File: config.mk
export PLATFORM = asap7
export DESIGN_NAME = uart_rx_pkt_parser
export DESIGN_NICKNAME = d
export VERILOG_FILES = /design/src/rtl/uart_pkt_pkg.sv /design/src/rtl/uart_pkt_buf.sv /design/src/rtl/uart_rx_pkt_parser.sv
export SDC_FILE = /design/constraint.sdc
export NUM_CORES = 1
export LEC_CHECK = 0
export BUFFER_PORTS_ARGS = -buffer_cell BUFx2_ASAP7_75t_R
export CORE_MARGIN = 1.5
export CORE_UTILIZATION = 45
export CORNER = WC
export DETAILED_ROUTE_END_ITERATION = 16
export PLACE_DENSITY = 0.66
export SYNTH_ARGS = -nofsm -noshare
export SYNTH_HDL_FRONTEND = slang
export SYNTH_SLANG_ARGS = --single-unit
File: constraint.sdc
# times in ps, capacitances in fF
create_clock -name clk -period 1110 [get_ports clk]
set_clock_uncertainty 20 [all_clocks]
set_input_delay 166.5 -clock clk [delete_from_list [all_inputs] [get_ports clk]]
set_output_delay 166.5 -clock clk [all_outputs]
set_load 3 [all_outputs]
File: src/rtl/uart_pkt_pkg.sv
// Shared types and constants for the UART packet parser.
package uart_pkt_pkg;

   typedef enum logic [2:0] {
      IDLE    = 3'd0,
      LEN     = 3'd1,
      PAYLOAD = 3'd2,
      CSUM    = 3'd3,
      DRAIN   = 3'd4
   } state_e;

   localparam logic [2:0] ERR_NONE    = 3'd0;
   localparam logic [2:0] ERR_LEN     = 3'd1;
   localparam logic [2:0] ERR_CSUM    = 3'd2;
   localparam logic [2:0] ERR_FRAME   = 3'd3;
   localparam logic [2:0] ERR_TIMEOUT = 3'd4;
   localparam logic [2:0] ERR_OVERRUN = 3'd5;

   localparam logic [7:0] SOF_DEFAULT = 8'hA5;

endpackage

File: src/rtl/uart_pkt_buf.sv
// Payload store: MAX_LEN x 8 register file, one synchronous write port and one
// combinational read port. Contents survive reset.
module uart_pkt_buf #(
   parameter int unsigned MAX_LEN = 16,
   parameter int unsigned AW      = 4
) (
   input  logic          clk_i,
   input  logic          we_i,
   input  logic [AW-1:0] waddr_i,
   input  logic [7:0]    wdata_i,
   input  logic [AW-1:0] raddr_i,
   output logic [7:0]    rdata_o
);

   logic [7:0] mem_q [MAX_LEN];

   always_ff @(posedge clk_i) begin
      if (we_i) begin
         mem_q[waddr_i] <= wdata_i;
      end
   end

   assign rdata_o = mem_q[raddr_i];

endmodule

File: src/rtl/uart_rx_pkt_parser.sv
// Frame parser behind uart_rx: SOF, LEN, LEN payload bytes, XOR checksum.
// Payload is buffered and released on a valid/ready stream only once the checksum matches.
module uart_rx_pkt_parser
   import uart_pkt_pkg::*;
#(
   parameter int unsigned MAX_LEN      = 16,
   parameter logic [7:0]  SOF          = SOF_DEFAULT,
   parameter int unsigned TIMEOUT_CLKS = 43400
) (
   input  logic       clk,
   input  logic       rst,
   input  logic [7:0] rx_data,
   input  logic       rx_valid,
   input  logic       framing_error,
   output logic [7:0] m_data,
   output logic       m_valid,
   output logic       m_last,
   input  logic       m_ready,
   output logic       pkt_ok,
   output logic       pkt_err,
   output logic [2:0] err_code,
   output logic       busy
);

   localparam int unsigned PTR_W = $clog2(MAX_LEN + 1);
   localparam int unsigned AW    = (MAX_LEN > 1) ? $clog2(MAX_LEN) : 1;
   localparam int unsigned TMO_W = $clog2(TIMEOUT_CLKS + 1);
   localparam logic [TMO_W-1:0] TMO_LAST = TMO_W'(TIMEOUT_CLKS - 1);
   localparam logic [TMO_W-1:0] TMO_MAX  = TMO_W'(TIMEOUT_CLKS);

   state_e           state_q, state_d;
   logic [PTR_W-1:0] len_q, len_d;
   logic [PTR_W-1:0] wr_ptr_q, wr_ptr_d;
   logic [PTR_W-1:0] rd_ptr_q, rd_ptr_d;
   logic [7:0]       csum_q, csum_d;
   logic [TMO_W-1:0] tmo_q, tmo_d;
   logic             pkt_ok_q, pkt_ok_d;
   logic             pkt_err_q, pkt_err_d;
   logic [2:0]       err_code_q, err_code_d;
   logic             byte_acc;
   logic             buf_we;
   logic             at_last;
   logic [7:0]       buf_rdata;

   // A framing error in the same cycle as rx_valid poisons the byte.
   assign byte_acc = rx_valid && !framing_error;
   assign at_last  = (rd_ptr_q == len_q - 1'b1);

   uart_pkt_buf #(
      .MAX_LEN(MAX_LEN),
      .AW     (AW)
   ) u_buf (
      .clk_i  (clk),
      .we_i   (buf_we),
      .waddr_i(wr_ptr_q[AW-1:0]),
      .wdata_i(rx_data),
      .raddr_i(rd_ptr_q[AW-1:0]),
      .rdata_o(buf_rdata)
   );

   always_comb begin
      state_d    = state_q;
      len_d      = len_q;
      wr_ptr_d   = wr_ptr_q;
      rd_ptr_d   = rd_ptr_q;
      csum_d     = csum_q;
      tmo_d      = tmo_q;
      pkt_ok_d   = 1'b0;
      pkt_err_d  = 1'b0;
      err_code_d = err_code_q;
      buf_we     = 1'b0;

      case (state_q)
         IDLE: begin
            if (byte_acc && rx_data == SOF) begin
               state_d = LEN;
               csum_d  = 8'h00;
               tmo_d   = '0;
            end
         end

         LEN, PAYLOAD, CSUM: begin
            if (framing_error) begin
               state_d    = IDLE;
               pkt_err_d  = 1'b1;
               err_code_d = ERR_FRAME;
            end else if (byte_acc) begin
               tmo_d = '0;
               case (state_q)
                  LEN: begin
                     if (rx_data == 8'h00 || rx_data > 8'(MAX_LEN)) begin
                        state_d    = IDLE;
                        pkt_err_d  = 1'b1;
                        err_code_d = ERR_LEN;
                     end else begin
                        state_d  = PAYLOAD;
                        len_d    = rx_data[PTR_W-1:0];
                        csum_d   = rx_data;
                        wr_ptr_d = '0;
                     end
                  end
                  PAYLOAD: begin
                     buf_we   = 1'b1;
                     csum_d   = csum_q ^ rx_data;
                     wr_ptr_d = wr_ptr_q + 1'b1;
                     if (wr_ptr_q == len_q - 1'b1) begin
                        state_d = CSUM;
                     end
                  end
                  default: begin
                     if (rx_data == csum_q) begin
                        state_d  = DRAIN;
                        pkt_ok_d = 1'b1;
                        rd_ptr_d = '0;
                     end else begin
                        state_d    = IDLE;
                        pkt_err_d  = 1'b1;
                        err_code_d = ERR_CSUM;
                     end
                  end
               endcase
            end else begin
               if (tmo_q == TMO_LAST) begin
                  state_d    = IDLE;
                  pkt_err_d  = 1'b1;
                  err_code_d = ERR_TIMEOUT;
               end
               tmo_d = (tmo_q == TMO_MAX) ? tmo_q : tmo_q + 1'b1;
            end
         end

         DRAIN: begin
            // Incoming bytes cannot be parsed while draining; drop and flag them.
            if (byte_acc) begin
               pkt_err_d  = 1'b1;
               err_code_d = ERR_OVERRUN;
            end
            if (m_ready) begin
               rd_ptr_d = rd_ptr_q + 1'b1;
               if (at_last) begin
                  state_d = IDLE;
               end
            end
         end

         default: state_d = IDLE;
      endcase
   end

   always_ff @(posedge clk or posedge rst) begin
      if (rst) begin
         state_q    <= IDLE;
         len_q      <= '0;
         wr_ptr_q   <= '0;
         rd_ptr_q   <= '0;
         csum_q     <= 8'h00;
         tmo_q      <= '0;
         pkt_ok_q   <= 1'b0;
         pkt_err_q  <= 1'b0;
         err_code_q <= ERR_NONE;
      end else begin
         state_q    <= state_d;
         len_q      <= len_d;
         wr_ptr_q   <= wr_ptr_d;
         rd_ptr_q   <= rd_ptr_d;
         csum_q     <= csum_d;
         tmo_q      <= tmo_d;
         pkt_ok_q   <= pkt_ok_d;
         pkt_err_q  <= pkt_err_d;
         err_code_q <= err_code_d;
      end
   end

   assign m_valid  = (state_q == DRAIN);
   assign m_last   = m_valid && at_last;
   assign m_data   = m_valid ? buf_rdata : 8'h00;
   assign busy     = (state_q != IDLE);
   assign pkt_ok   = pkt_ok_q;
   assign pkt_err  = pkt_err_q;
   assign err_code = err_code_q;

endmodule
---- Yosys cells after proc, flatten, opt, wreduce, memory -nomap -nowiden ----
Memories as Yosys holds them, arrays and structs flattened.
Cells that the tools add are included.
word-level totals
  memory bits (writable) .................. 128
  bits in registers ....................... 47
  input port bits ......................... 13
  output and inout bits ................... 16
  memories kept ........................... 1
operators by class
  magnitude comparators ................... 1
  muxes and demuxes ....................... 58
  bitwise logic cells ..................... 3
  add/sub/neg operators ................... 4
  reductions and logical operators ........ 20
  equal/unequal tests ..................... 27
memories
  memory       depth  bits a word  rd ports  clocked after Yosys merged registers in  write ports  line                text
  u_buf.mem_q  16     8            1         0                                        1            uart_pkt_buf.sv:15  logic [7:0] mem_q [MAX_LEN];
operators with widths
  operator                                                                          count
  16-bit 2-to-1 mux                                                                 4
  3-bit 2-to-1 mux                                                                  14
  8-bit 2-to-1 mux                                                                  5
  16-bit == test (second input constant)                                            2
  16-bit case mux with 2 select lines                                               1
  8-bit case mux with 2 select lines                                                2
  5-bit 2-to-1 mux                                                                  6
  5-bit case mux with 2 select lines                                                2
  3-bit case mux with 2 select lines                                                3
  6-bit AND reduction                                                               3
  1-bit 2-to-1 mux                                                                  17
  16-bit by 1-bit adder with 16-bit output (second input constant)                  1
  5-bit != test (second input constant)                                             3
  5-bit AND reduction                                                               3
  2-bit != test (second input constant)                                             6
  5-bit by 1-bit adder with 5-bit output (second input constant)                    2
  5-bit == test                                                                     2
  3-bit != test (second input constant)                                             3
  3-bit case mux with 3 select lines                                                1
  8-bit == test                                                                     1
  8-bit == test (second input constant)                                             1
  8-bit by 5-bit greater-than comparator with 1-bit output (second input constant)  1
  8-bit logical NOT                                                                 1
  4-bit != test (second input constant)                                             2
  18 further kinds                                                                  27

---- Logic depth before layout (Yosys ltp) ----
Gate-level depths: netlist of run 1.
  depth after elaboration ................. 7
  gate-level depth with buffers ........... 10
  mapped depth without buffers ............ 8

---- Modules after synthesis ----
From an unflattened synthesis of run 1, not the netlist that was laid out.
second synthesis, totals
  cells, all modules ...................... 1052
  area total of the unflattened synthesis .. 139.385 um2
by module, submodules not included
  module              cells an instance  seq. area each (um2)  area each (um2)  times used
  uart_pkt_buf        694                37.325                91.694           1
  uart_rx_pkt_parser  358                17.817                47.691           1

---- Worst setup path before layout of run 1 ----
No wires, ideal clock.
  path type ............................... register to output
  start point ............................. register rd_ptr_q[0]
  end point ............................... output m_data[3]
  data required time ...................... 923.5 ps
  arrival ................................. 425.8 ps
  path buffers ............................ 3
  cell stages (with the launch flop) ...... 9
  path slack .............................. 497.7 ps
  path through ............................ DFFASRHQNx1 -> BUFx2 -> BUFx2 -> BUFx2 -> NAND2x1 -> OA211x2 -> OR3x1 -> AND3x1 -> OA21x2
on the way
  cells in the longest elaborated chain, start to end .. 2
RTL lines
  item                      line                       text
  start: declaration        uart_rx_pkt_parser.sv:34   logic [PTR_W-1:0] rd_ptr_q, rd_ptr_d;
  start signal: assignment  uart_rx_pkt_parser.sv:165  rd_ptr_q <= rd_ptr_d;
  memory 16 x 8 bit         --
  8-bit 2-to-1 mux          uart_rx_pkt_parser.sv:176  assign m_data = m_valid ? buf_rdata : 8'h00;
  end: declaration          uart_rx_pkt_parser.sv:15   output logic [7:0] m_data,
Every way passes these cells.

---- Worst setup path after layout of run 1 ----
  start point ............................. register rd_ptr_q[0]
  end point ............................... output m_data[7]
The elaborated chain is that of the path after synthesis.

==> results of run 1 <==
## routing by layer
| layer | vias up | part of all wire, % | GRT usage [%] |
|---|---|---|---|
| M6 | 0 | 0 | 0 |
| M2 | 5127 | 42 | 19.2 |
| M3 | 378 | 49 | 16.4 |
| M4 | 43 | 6.4 | 1.85 |
| M5 | 0 | 1.8 | 1.75 |
| M1 | 3522 | - | - |
| M7 | - | 0 | 0 |
## how the worst min path moves through the flow
stage / end / slack (ps) / cells past startpoint
after floorplan: err_code[2] / 61 / 1
after global placement: err_code[2] / 64 / 1
after detailed placement: err_code[2] / 65 / 1
after CTS: wr_ptr_q[3] / 34 / 2
after global routing: wr_ptr_q[3] / 32 / 2
final: wr_ptr_q[3] / 37 / 2
## critical path, cell delays in order, from the launching register on
cell and delay (ps):
DFFASRHQNx1 167, BUFx5 140, NAND2x1 30, OA211x2 65
OR3x1 47, OA211x2 58, OA21x2 38, BUFx2 38
## metrics by stage
stage               area (sq um)  setup WS (ps)  std cells  total power (uW)  hold WS (ps)
floorplan                    138            498       1108               427          60.7
global placement             137            346       1183               441          63.6
detailed placement           137            340       1183               442          65.0
CTS                          144            199       1215               572          33.9
global route                 144            168       1215               589          31.7
finish                       144            192       1215               570          36.9
## registers in the layout, summed over array words and instances, names as in the netlist
signal,count
pkt_ok,1
wr_ptr_q,5
csum_q,8
tmo_q,16
rd_ptr_q,5
u_buf.mem_q,128
err_code,3
len_q,5
state_q,3
pkt_err,1
## cells by family (layout without fill, tap and decap cells)
group                     after synthesis  count (layout)  share of synthesized area, %
xor gates and xnor gates               26              26                          3.13
and+or+nand+nor                       356             356                          24.3
other                                   1              47                        0.0322
buffers and inverters                 196             177                          8.56
AOI/OAI and AO/OA                     308             308                          23.3
DFF                                   175             175                          40.6
## placed cells by master, fill, tap and decap left out, types with 31 or more instances in the layout
cell type / netlist / final
OR3x1: 31 / 31
NAND2x1: 137 / 137
OA211x2: 68 / 68
AO21x1: 99 / 99
DFFHQNx1: 128 / 128
OA21x2: 105 / 105
AND3x1: 46 / 46
AND2x2: 39 / 39
TIEHIx1: 1 / 47
DFFASRHQNx1: 47 / 47
NOR2x1: 49 / 49
INVx1: 106 / 105
BUFx2: 65 / 35
## power by group through the flow
stage | Combinational (uW) | Clock [uW] | Sequential (uW)
after global placement | 187 | 0 | 254
after global routing | 200 | 138 | 251
after floorplan | 185 | 0 | 242
final | 190 | 132 | 248
after CTS | 190 | 133 | 248
after detailed placement | 189 | 0 | 253
## area by class of cell
type / instances / area share (%)
multi-input cells: 690 / 48.0
flip-flops and latches: 175 / 38.4
inverters: 110 / 3.40
clock buffers: 22 / 3.14
well taps: 126 / 2.56
repair buffers: 35 / 1.82
tie cells: 47 / 1.43
clock inverters: 10 / 1.29
==> results.md, run 1 <==
- Mapped cell area: roughly 140 sq um
- M2 Routed Length: between 1000 and 1500 um
- Logic gate share of total power: about a third
- TritonCTS clock tree: built
- Critical Path Start Type: register
- Dpl hpwl: 1750 um
- FF+latch area: about 55 sq um
- Seq/Total Area, Yosys: 40.6%
- Fin util: between 40% and 50%
- Slew Limit Fails: 0
- Synth area leader: DFFHQNx1
- Residual DRC: 0
- Final Cycle Share: 82.7%
- # rows: between 60 and 70
- DR pass1 iterations: 4
- Status: complete, no violations
- Final worst path period need: 918 ps
- ANT nets after route: 0
- R2r endpoint: u_buf.mem_q[5][5]
- Total CTS buffers: 17
- Reg-to-reg startpoint: state_q[1]
- Clock sink total: approximately 180
- Core area: approximately 290 sq um
- Register share of total power: 43.6%
- Worst slew margin: 12.6%
- Clk pin slew, worst setup/hold paths: about 28 ps
- Post-synth top flop: DFFHQNx1
- CP Class: register to output port
- Vias in the first global route: roughly 8000
- CP endpoint kind: output port
- CP Data Required Time: ~920 ps
- Cell Int Power: 389 uW
- Syn Inst Count: about 1100
- CP Launch Point: rd_ptr_q[0]
- Net Sw Frac: about a third
- Routed WL: 2740 um
- Largest net degree at the start of global routing: 72
- Htree depth: 4
- Io pins: 29
- Initial DRC Count: between 200 and 250
- M4 Routed Length: approximately 180 um
- Vias/cell: about 7.5
- Worst r2r path cells: 7
- RSZ-0062 raised after global routing: no
- First-pass GRT wire length: about 4200 um
- FF+latch count, synth: ~180
- Synth Area per Inst: around 0.13 sq um
- Min-Delay Path Class: input pin to asynchronous set/reset pin
- Post-CTS setup buffers: 0
- Multi-input logic area: approximately 69 sq um
- DIE AREA: 415 sq um
- Die W: between 20 and 25 um
- R2R setup slack: about 440 ps
- CTS root buf: BUFx4
- Placer Congestion: between 0.5 and 0.6
- Die Y-Extent: 20.4 um
- Slew @ Worst Pin: roughly 280 ps
- Setup total negative slack: 0 ps
- # diodes: 0
- Crit Path Max Fanout: between 70 and 80
- Switching pwr: about 180 uW
- Static Leak: 1.76 uW
- Final setup fails: 0
- Async set or reset register ratio after synthesis: 26.9%
- Maximum VDD drop: roughly 1.4 mV
- Top cells by area, synth: DFFHQNx1 27%, DFFASRHQNx1 13%, NAND2x1 8.8%, OA21x2 7.9%, AO21x1 6.4%
- Fill cell count: between 1500 and 2000
- WL M3: about 1400 um
- Nets: between 1000 and 1500
- Top-area cell type share of the netlist area: between 20 and 30%
- Pwr dens: a little under 4000 nW/um^2
- Port bufs: 28
- Top cells by count, synth: 137 x NAND2x1, 128 x DFFHQNx1, 106 x INVx1, 105 x OA21x2, 99 x AO21x1
- Final Hold Viols: 0
- GR Util All Layers: under 10%
- Critical Path AT: approximately 730 ps
- Via Count: just over 9000
- Area grow syn2layout: 5.83%
- Max Root-Sink Buffers: 2
- Yosys warns: 1
- Post-cts hold buffer count: 0
- Initial Utilization: approximately 46%
- Avg WL per Cell: ~2.3 um
- Share of layout cells above drive strength 1: 29.9%
- PostCTS Resize Cnt: 0
- Most common cell in the netlist: NAND2x1
- Clk pwr share: between 20 and 25%
- Crit path capture: m_data[7]
- GRT overflow: 0
- Max Freq: 1.09 GHz
- Unique cell type count in the Yosys netlist: 38
- Clock latency on the worst-skew pair: between 100 and 150 ps
- Maxcap violations: 0
No activity file was read; power rests on OpenSTA's default activity.
==> run 2, diff against run 1 <==
==> constraint.sdc (replaced) <==
# times in ps, capacitances in fF
create_clock -name clk -period 860 [get_ports clk]
set_clock_uncertainty 20 [all_clocks]
set_input_delay 129 -clock clk [delete_from_list [all_inputs] [get_ports clk]]
set_output_delay 129 -clock clk [all_outputs]
set_load 3 [all_outputs]
==> results.md, run 2 (synthesized netlist as in run 1, its figures left out) <==
- CP Data Required Time: 711 ps (-213 ps)
- Final Hold Viols: 0 (unchanged)
- Vias/cell: 7.38 (-1.1%)
- Final setup fails: 0 (unchanged)
- Maximum VDD drop: 1.97 mV (+46%)
- CTS root buf: BUFx4
- Dpl hpwl: 1710 um (-2.3%)
- DIE AREA: 415 sq um (unchanged)
- Port bufs: 28 (unchanged)
- Max Root-Sink Buffers: 2 (unchanged)
- Min-Delay Path Class: input pin to asynchronous set/reset pin
- Commonest non-fill, non-tap cells in the layout: 137 x NAND2x1, 128 x DFFHQNx1, 105 x INVx1, 105 x OA21x2, 99 x AO21x1
- R2R setup slack: 192 ps (-249 ps)
- Total power: 735 uW (+29%)
- R2r endpoint: u_buf.mem_q[1][7]
- Htree depth: 4 (unchanged)
- Pre-CTS WS: 194 ps (-146 ps)
- TritonCTS clock tree: built
- Area grow syn2layout: 6.20%
- Critical Path AT: 641 ps (-90 ps)
- GR Util All Layers: 7.85% (-0.20 points)
- Final Cycle Share: between 90% and 100%
- Initial DRC Count: 207 (-11%)
- Total CTS buffers: 17 (unchanged)
- DR pass1 iterations: 4 (unchanged)
- CP cell instances: BUFx2 > OA211x2 > INVx1 > OA211x2 > INVx1 > AND3x1 > OA21x2 > BUFx2
- Static Leak: 1.77 uW (+0.73%)
- Nets: 1094 (+0.46%)
- Max FFs per register: 128 (unchanged)
- Final Instance Area: 144 sq um (+0.34%)
- Share of layout cells above drive strength 1: 30.3% (+0.32 points)
- Core area: 295 sq um (unchanged)
- Placed Area: 138 sq um (+0.30%)
- Critical Path Start Type: register
- Worst slew margin: 21.1% (+8.5 points)
- Max stage delay on crit path: 129 ps (-39 ps)
- Maxcap violations: 0 (unchanged)
- Most common cell after layout, fill and taps aside: NAND2x1
- Slew Limit Fails: 0 (unchanged)
- Largest net degree at the start of global routing: 70 (-2.8%)
- # rows: 63 (unchanged)
- Setup ws final: 69.6 ps (-122 ps)
- GRT overflow: 0 (unchanged)
- Top Registers: u_buf.mem_q: 128 flops, tmo_q: 16 flops, csum_q: 8 flops
- Max Freq: 1.27 GHz
- Crit-path slowest cell: BUFx2
- CP Class: register to output port
- Die W: 20.4 um (unchanged)
- FF+latch area: 55.1 sq um (unchanged)
- Final worst path period need: just under 800 ps
- Status: complete, no violations
- Routed WL: 2670 um (-2.4%)
- # diodes: 0 (unchanged)
- Die Y-Extent: 20.4 um (unchanged)
- Clk pin slew, worst setup/hold paths: 28 ps (about the same)
- CP endpoint kind: output port
- Worst r2r path cells: 7 (unchanged)
- Slew @ Worst Pin: 253 ps (-27.1 ps)
- Initial Utilization: 46.0% (unchanged)
- Setup total negative slack: 0 ps (unchanged)
- Fill cell count: 1504 (-2.0%)
- Avg WL per Cell: 2.19 um (-2.8%)
- Reg-to-reg startpoint: state_q[1]
- Pwr dens: 5100 nW/um^2 (+28%)
- RSZ-0062 raised after global routing: no
- Clock latency on the worst-skew pair: 127 ps (about the same)
- Worst path buffer plus inverter count: 4 (+2)
- Io pins: 29 (unchanged)
- Clock sink total: 175 (unchanged)
- Crit Path Max Fanout: 34 (-52%)
- First-pass GRT wire length: 4190 um (-0.99%)
- PostCTS Resize Cnt: 0 (unchanged)
- Placer Congestion: 0.556 (about the same)
- Vias in the first global route: 8103 (+0.95%)
- Post-CTS setup buffers: 0 (unchanged)
- CP Launch Point: rd_ptr_q[0]
- Register with the most flip-flops: u_buf.mem_q
- Via Count: 9005 (-0.72%)
- Multi-input logic area: 68.9 sq um (unchanged)
- Residual DRC: 0 (unchanged)
- ANT nets after route: 0 (unchanged)
- Post-cts hold buffer count: 0 (unchanged)
- CP top delay family: buffers and inverters
-- run 2: how the worst max path moves through the flow --
| stage | to | slack, ps | depth (start not counted) |
|---|---|---|---|
| 3_5_place_dp | csum_q[5] | 194 | 8 |
| 3_3_place_gp | csum_q[5] | 202 | 9 |
| 2_1_floorplan | m_data[3] | 285 | 8 |
| 6_report | m_data[4] | 70 | 8 |
| 5_1_grt | m_data[2] | 39 | 8 |
| 4_1_cts | m_data[5] | 66 | 8 |
-- run 2: where the power goes --
group | leakage [uW] | switching [uW] | total, uW | internal [uW]
registers | 0.510 | 44.6 | 318 | 273
logic | 1.15 | 107 | 245 | 137
clock network | 0.113 | 77.9 | 171 | 93.5
-- run 2: worst register-to-register path, stage delays in order (launching register included) --
cell and delay [ps]:
DFFASRHQNx1 137, INVx1 52, AND3x1 96, AND2x4 58, AND3x1 38, BUFx2 111, NAND2x1 91, OA21x2 58
-- run 2: layer usage --
| metal | global-route usage [%] | vias to the layer above | wire length [um] |
|---|---|---|---|
| M1 | - | 3534 | - |
| M2 | 18.7 | 5049 | 1120 |
| M3 | 16.1 | 375 | 1340 |
| M4 | 1.85 | 47 | 166 |
| M5 | 1.44 | 0 | 45 |
| M6 | 0 | 0 | 0 |
| M7 | 0 | - | 0 |
-- run 2: final cells by class --
type	instances	share of cell area [%]
flip-flops and latches	175	38.3
inverters	110	3.39
tie cells	47	1.43
clock buffers	23	3.21
well taps	126	2.55
clock inverters	9	1.26
multi-input cells	690	47.8
repair buffers	40	2.09
-- run 2: per-stage QoR --
stage          hold WS (ps)  std cells  util [%]
2_1_floorplan          60.7       1108         -
3_3_place_gp           63.3       1188      46.7
3_5_place_dp           65.0       1188      46.7
4_1_cts                23.2       1220      48.9
5_1_grt                19.1       1220      48.9
6_report               23.6       1220      48.9
==> run 3, diff against run 2 <==
==> constraint.sdc (replaced) <==
# times in ps, capacitances in fF
create_clock -name clk -period 860 [get_ports clk]
set_clock_uncertainty 20 [all_clocks]
set_input_delay 129 -clock clk [delete_from_list [all_inputs] [get_ports clk]]
set_output_delay 129 -clock clk [all_outputs]
set_load 1 [all_outputs]
==> results.md, run 3 (synthesized netlist as in run 1, its figures left out) <==
- Reg-to-reg startpoint: state_q[1]
- Placed Area: 138 sq um (about the same)
- Core area: 295 sq um (unchanged)
- GRT overflow: 0 (unchanged)
- Clock sink total: 175 (unchanged)
- Routed WL: 2730 um (+2.3%)
- Final Cycle Share: 93.7% (+1.7 points)
- Status: complete, no violations
- Initial Utilization: 46.0% (unchanged)
- Slew Limit Fails: 0 (unchanged)
- DR pass1 iterations: 4 (unchanged)
- Residual DRC: 0 (unchanged)
- Slew @ Worst Pin: 269 ps (+16.1 ps)
- CTS root buf: BUFx4
- Initial DRC Count: 176 (-15%)
- RSZ-0062 raised after global routing: no
- Total CTS buffers: 17 (unchanged)
- Top Registers: u_buf.mem_q: 128 flops, tmo_q: 16 flops, csum_q: 8 flops
- # diodes: 0 (unchanged)
- Final Hold Viols: 0 (unchanged)
- Via Count: 9011 (+0.067%)
- ANT nets after route: 0 (unchanged)
- Area grow syn2layout: 6.04%
- # rows: 63 (unchanged)
- Final worst path period need: 805 ps (+15.0 ps)
- Die W: 20.4 um (unchanged)
- Post-CTS setup buffers: 0 (unchanged)
- CP endpoint kind: output port
- Maximum VDD drop: 1.72 mV (-13%)
- Die Y-Extent: 20.4 um (unchanged)
- Vias in the first global route: 8003 (-1.2%)
- Final setup fails: 0 (unchanged)
- Port bufs: 28 (unchanged)
- Critical Path AT: 656 ps (+15 ps)
- Final Instance Area: 144 sq um (-0.15%)
- Most common cell after layout, fill and taps aside: NAND2x1
- GR Util All Layers: 8.02% (+0.17 points)
- Max Freq: 1.24 GHz (-1.9%)
- CP Launch Point: rd_ptr_q[0]
- Commonest non-fill, non-tap cells in the layout: 137 x NAND2x1, 128 x DFFHQNx1, 105 x INVx1, 105 x OA21x2, 99 x AO21x1
- Critical Path Start Type: register
- Nets: 1092 (-0.18%)
- Crit Path Max Fanout: 54 (+59%)
- PostCTS Resize Cnt: 0 (unchanged)
- Share of layout cells above drive strength 1: 30.1% (-0.13 points)
- TritonCTS clock tree: built
- Pwr dens: 5070 nW/um^2 (-0.55%)
- Hold_ws: 33.3 ps (+9.65 ps)
- Max Root-Sink Buffers: 2 (unchanged)
- DIE AREA: 415 sq um (unchanged)
- Worst slew margin: 16.0% (-5.0 points)
- Max FFs per register: 128 (unchanged)
- Placer Congestion: 0.541 (-2.7%)
- Htree depth: 4 (unchanged)
- CP Data Required Time: 711 ps (about the same)
- Largest net degree at the start of global routing: 55 (-21%)
- Vias/cell: 7.40 (+0.23%)
- Dpl hpwl: 1780 um (+4.6%)
- Post-cts hold buffer count: 0 (unchanged)
- Avg WL per Cell: 2.24 um (+2.5%)
- Static Leak: 1.77 uW (-0.12%)
- Register with the most flip-flops: u_buf.mem_q
- Setup total negative slack: 0 ps (unchanged)
- Io pins: 29 (unchanged)
- Min-Delay Path Class: input pin to asynchronous set/reset pin
- First-pass GRT wire length: 4240 um (+1.1%)
- CP Class: register to output port
- Clock latency on the worst-skew pair: 128 ps (about the same)
- Clk pin slew, worst setup/hold paths: 25 ps (-3 ps)
- Maxcap violations: 0 (unchanged)
-- run 3: changes by cell type in the layout (fill, tap and decap cells not counted), moves of 2 or more --
| cell | delta |
|---|---|
| BUFx3 | +2 |
| INVx6 | +2 |
| CKINVDCx5p33 | -2 |
| BUFx2 | -7 |
-- run 3: per-stage QoR --
step,total power (uW),util [%],cells,setup slack [ps]
after global placement,566,46.7,1186,185
after detailed placement,567,46.7,1186,183
final,730,48.8,1218,54.5
after global routing,752,48.8,1218,29.0
after CTS,731,48.8,1218,60.1
after floorplan,548,-,1108,292
-- run 3: final timing paths --
kind / cells past startpoint / slack (ps) / endpoint
worst max-delay path: 7 / 55 / m_data[6]
worst min-delay path: 2 / 33 / rd_ptr_q[1]
worst max register to register: 7 / 179 / u_buf.mem_q[1][4]
worst min register to register: 1 / 66 / err_code[0]
max in group asynchronous: 3 / 616 / csum_q[2]
min in group clk: 3 / 36 / err_code[2]
-- run 3: critical path, cell delays in order, from the launching register on --
cell,delay [ps]
DFFASRHQNx1,151
BUFx6f,89
NAND2x1,24
OA211x2,61
OR3x1,51
OA211x2,59
OA21x2,38
BUFx2,32
-- run 3: cell type report --
cell class,instances,area [sq um]
clock buffers,21,4.16
clock inverters,11,2.11
fillers,1490,151
inverters,110,4.88
multi-input cells,690,68.9
flip-flops and latches,175,55.1
well taps,126,3.67
tie cells,47,2.06
repair buffers,38,2.97
-- run 3: report_power, final --
group / switching (uW) / internal, uW / total [uW] / leakage (uW)
combinational: 104 / 137 / 243 / 1.15
sequential: 45.6 / 273 / 319 / 0.510
clock: 81.3 / 86.4 / 168 / 0.109
-- run 3: routing by layer --
metal / GRT usage (%) / routed length (um) / up-vias
M7: 0 / 0 / -
M6: 0 / 0 / 0
M5: 1.61 / 41 / 0
M4: 1.47 / 176 / 34
M3: 16.9 / 1390 / 366
M2: 18.7 / 1120 / 5079
M1: - / - / 3532
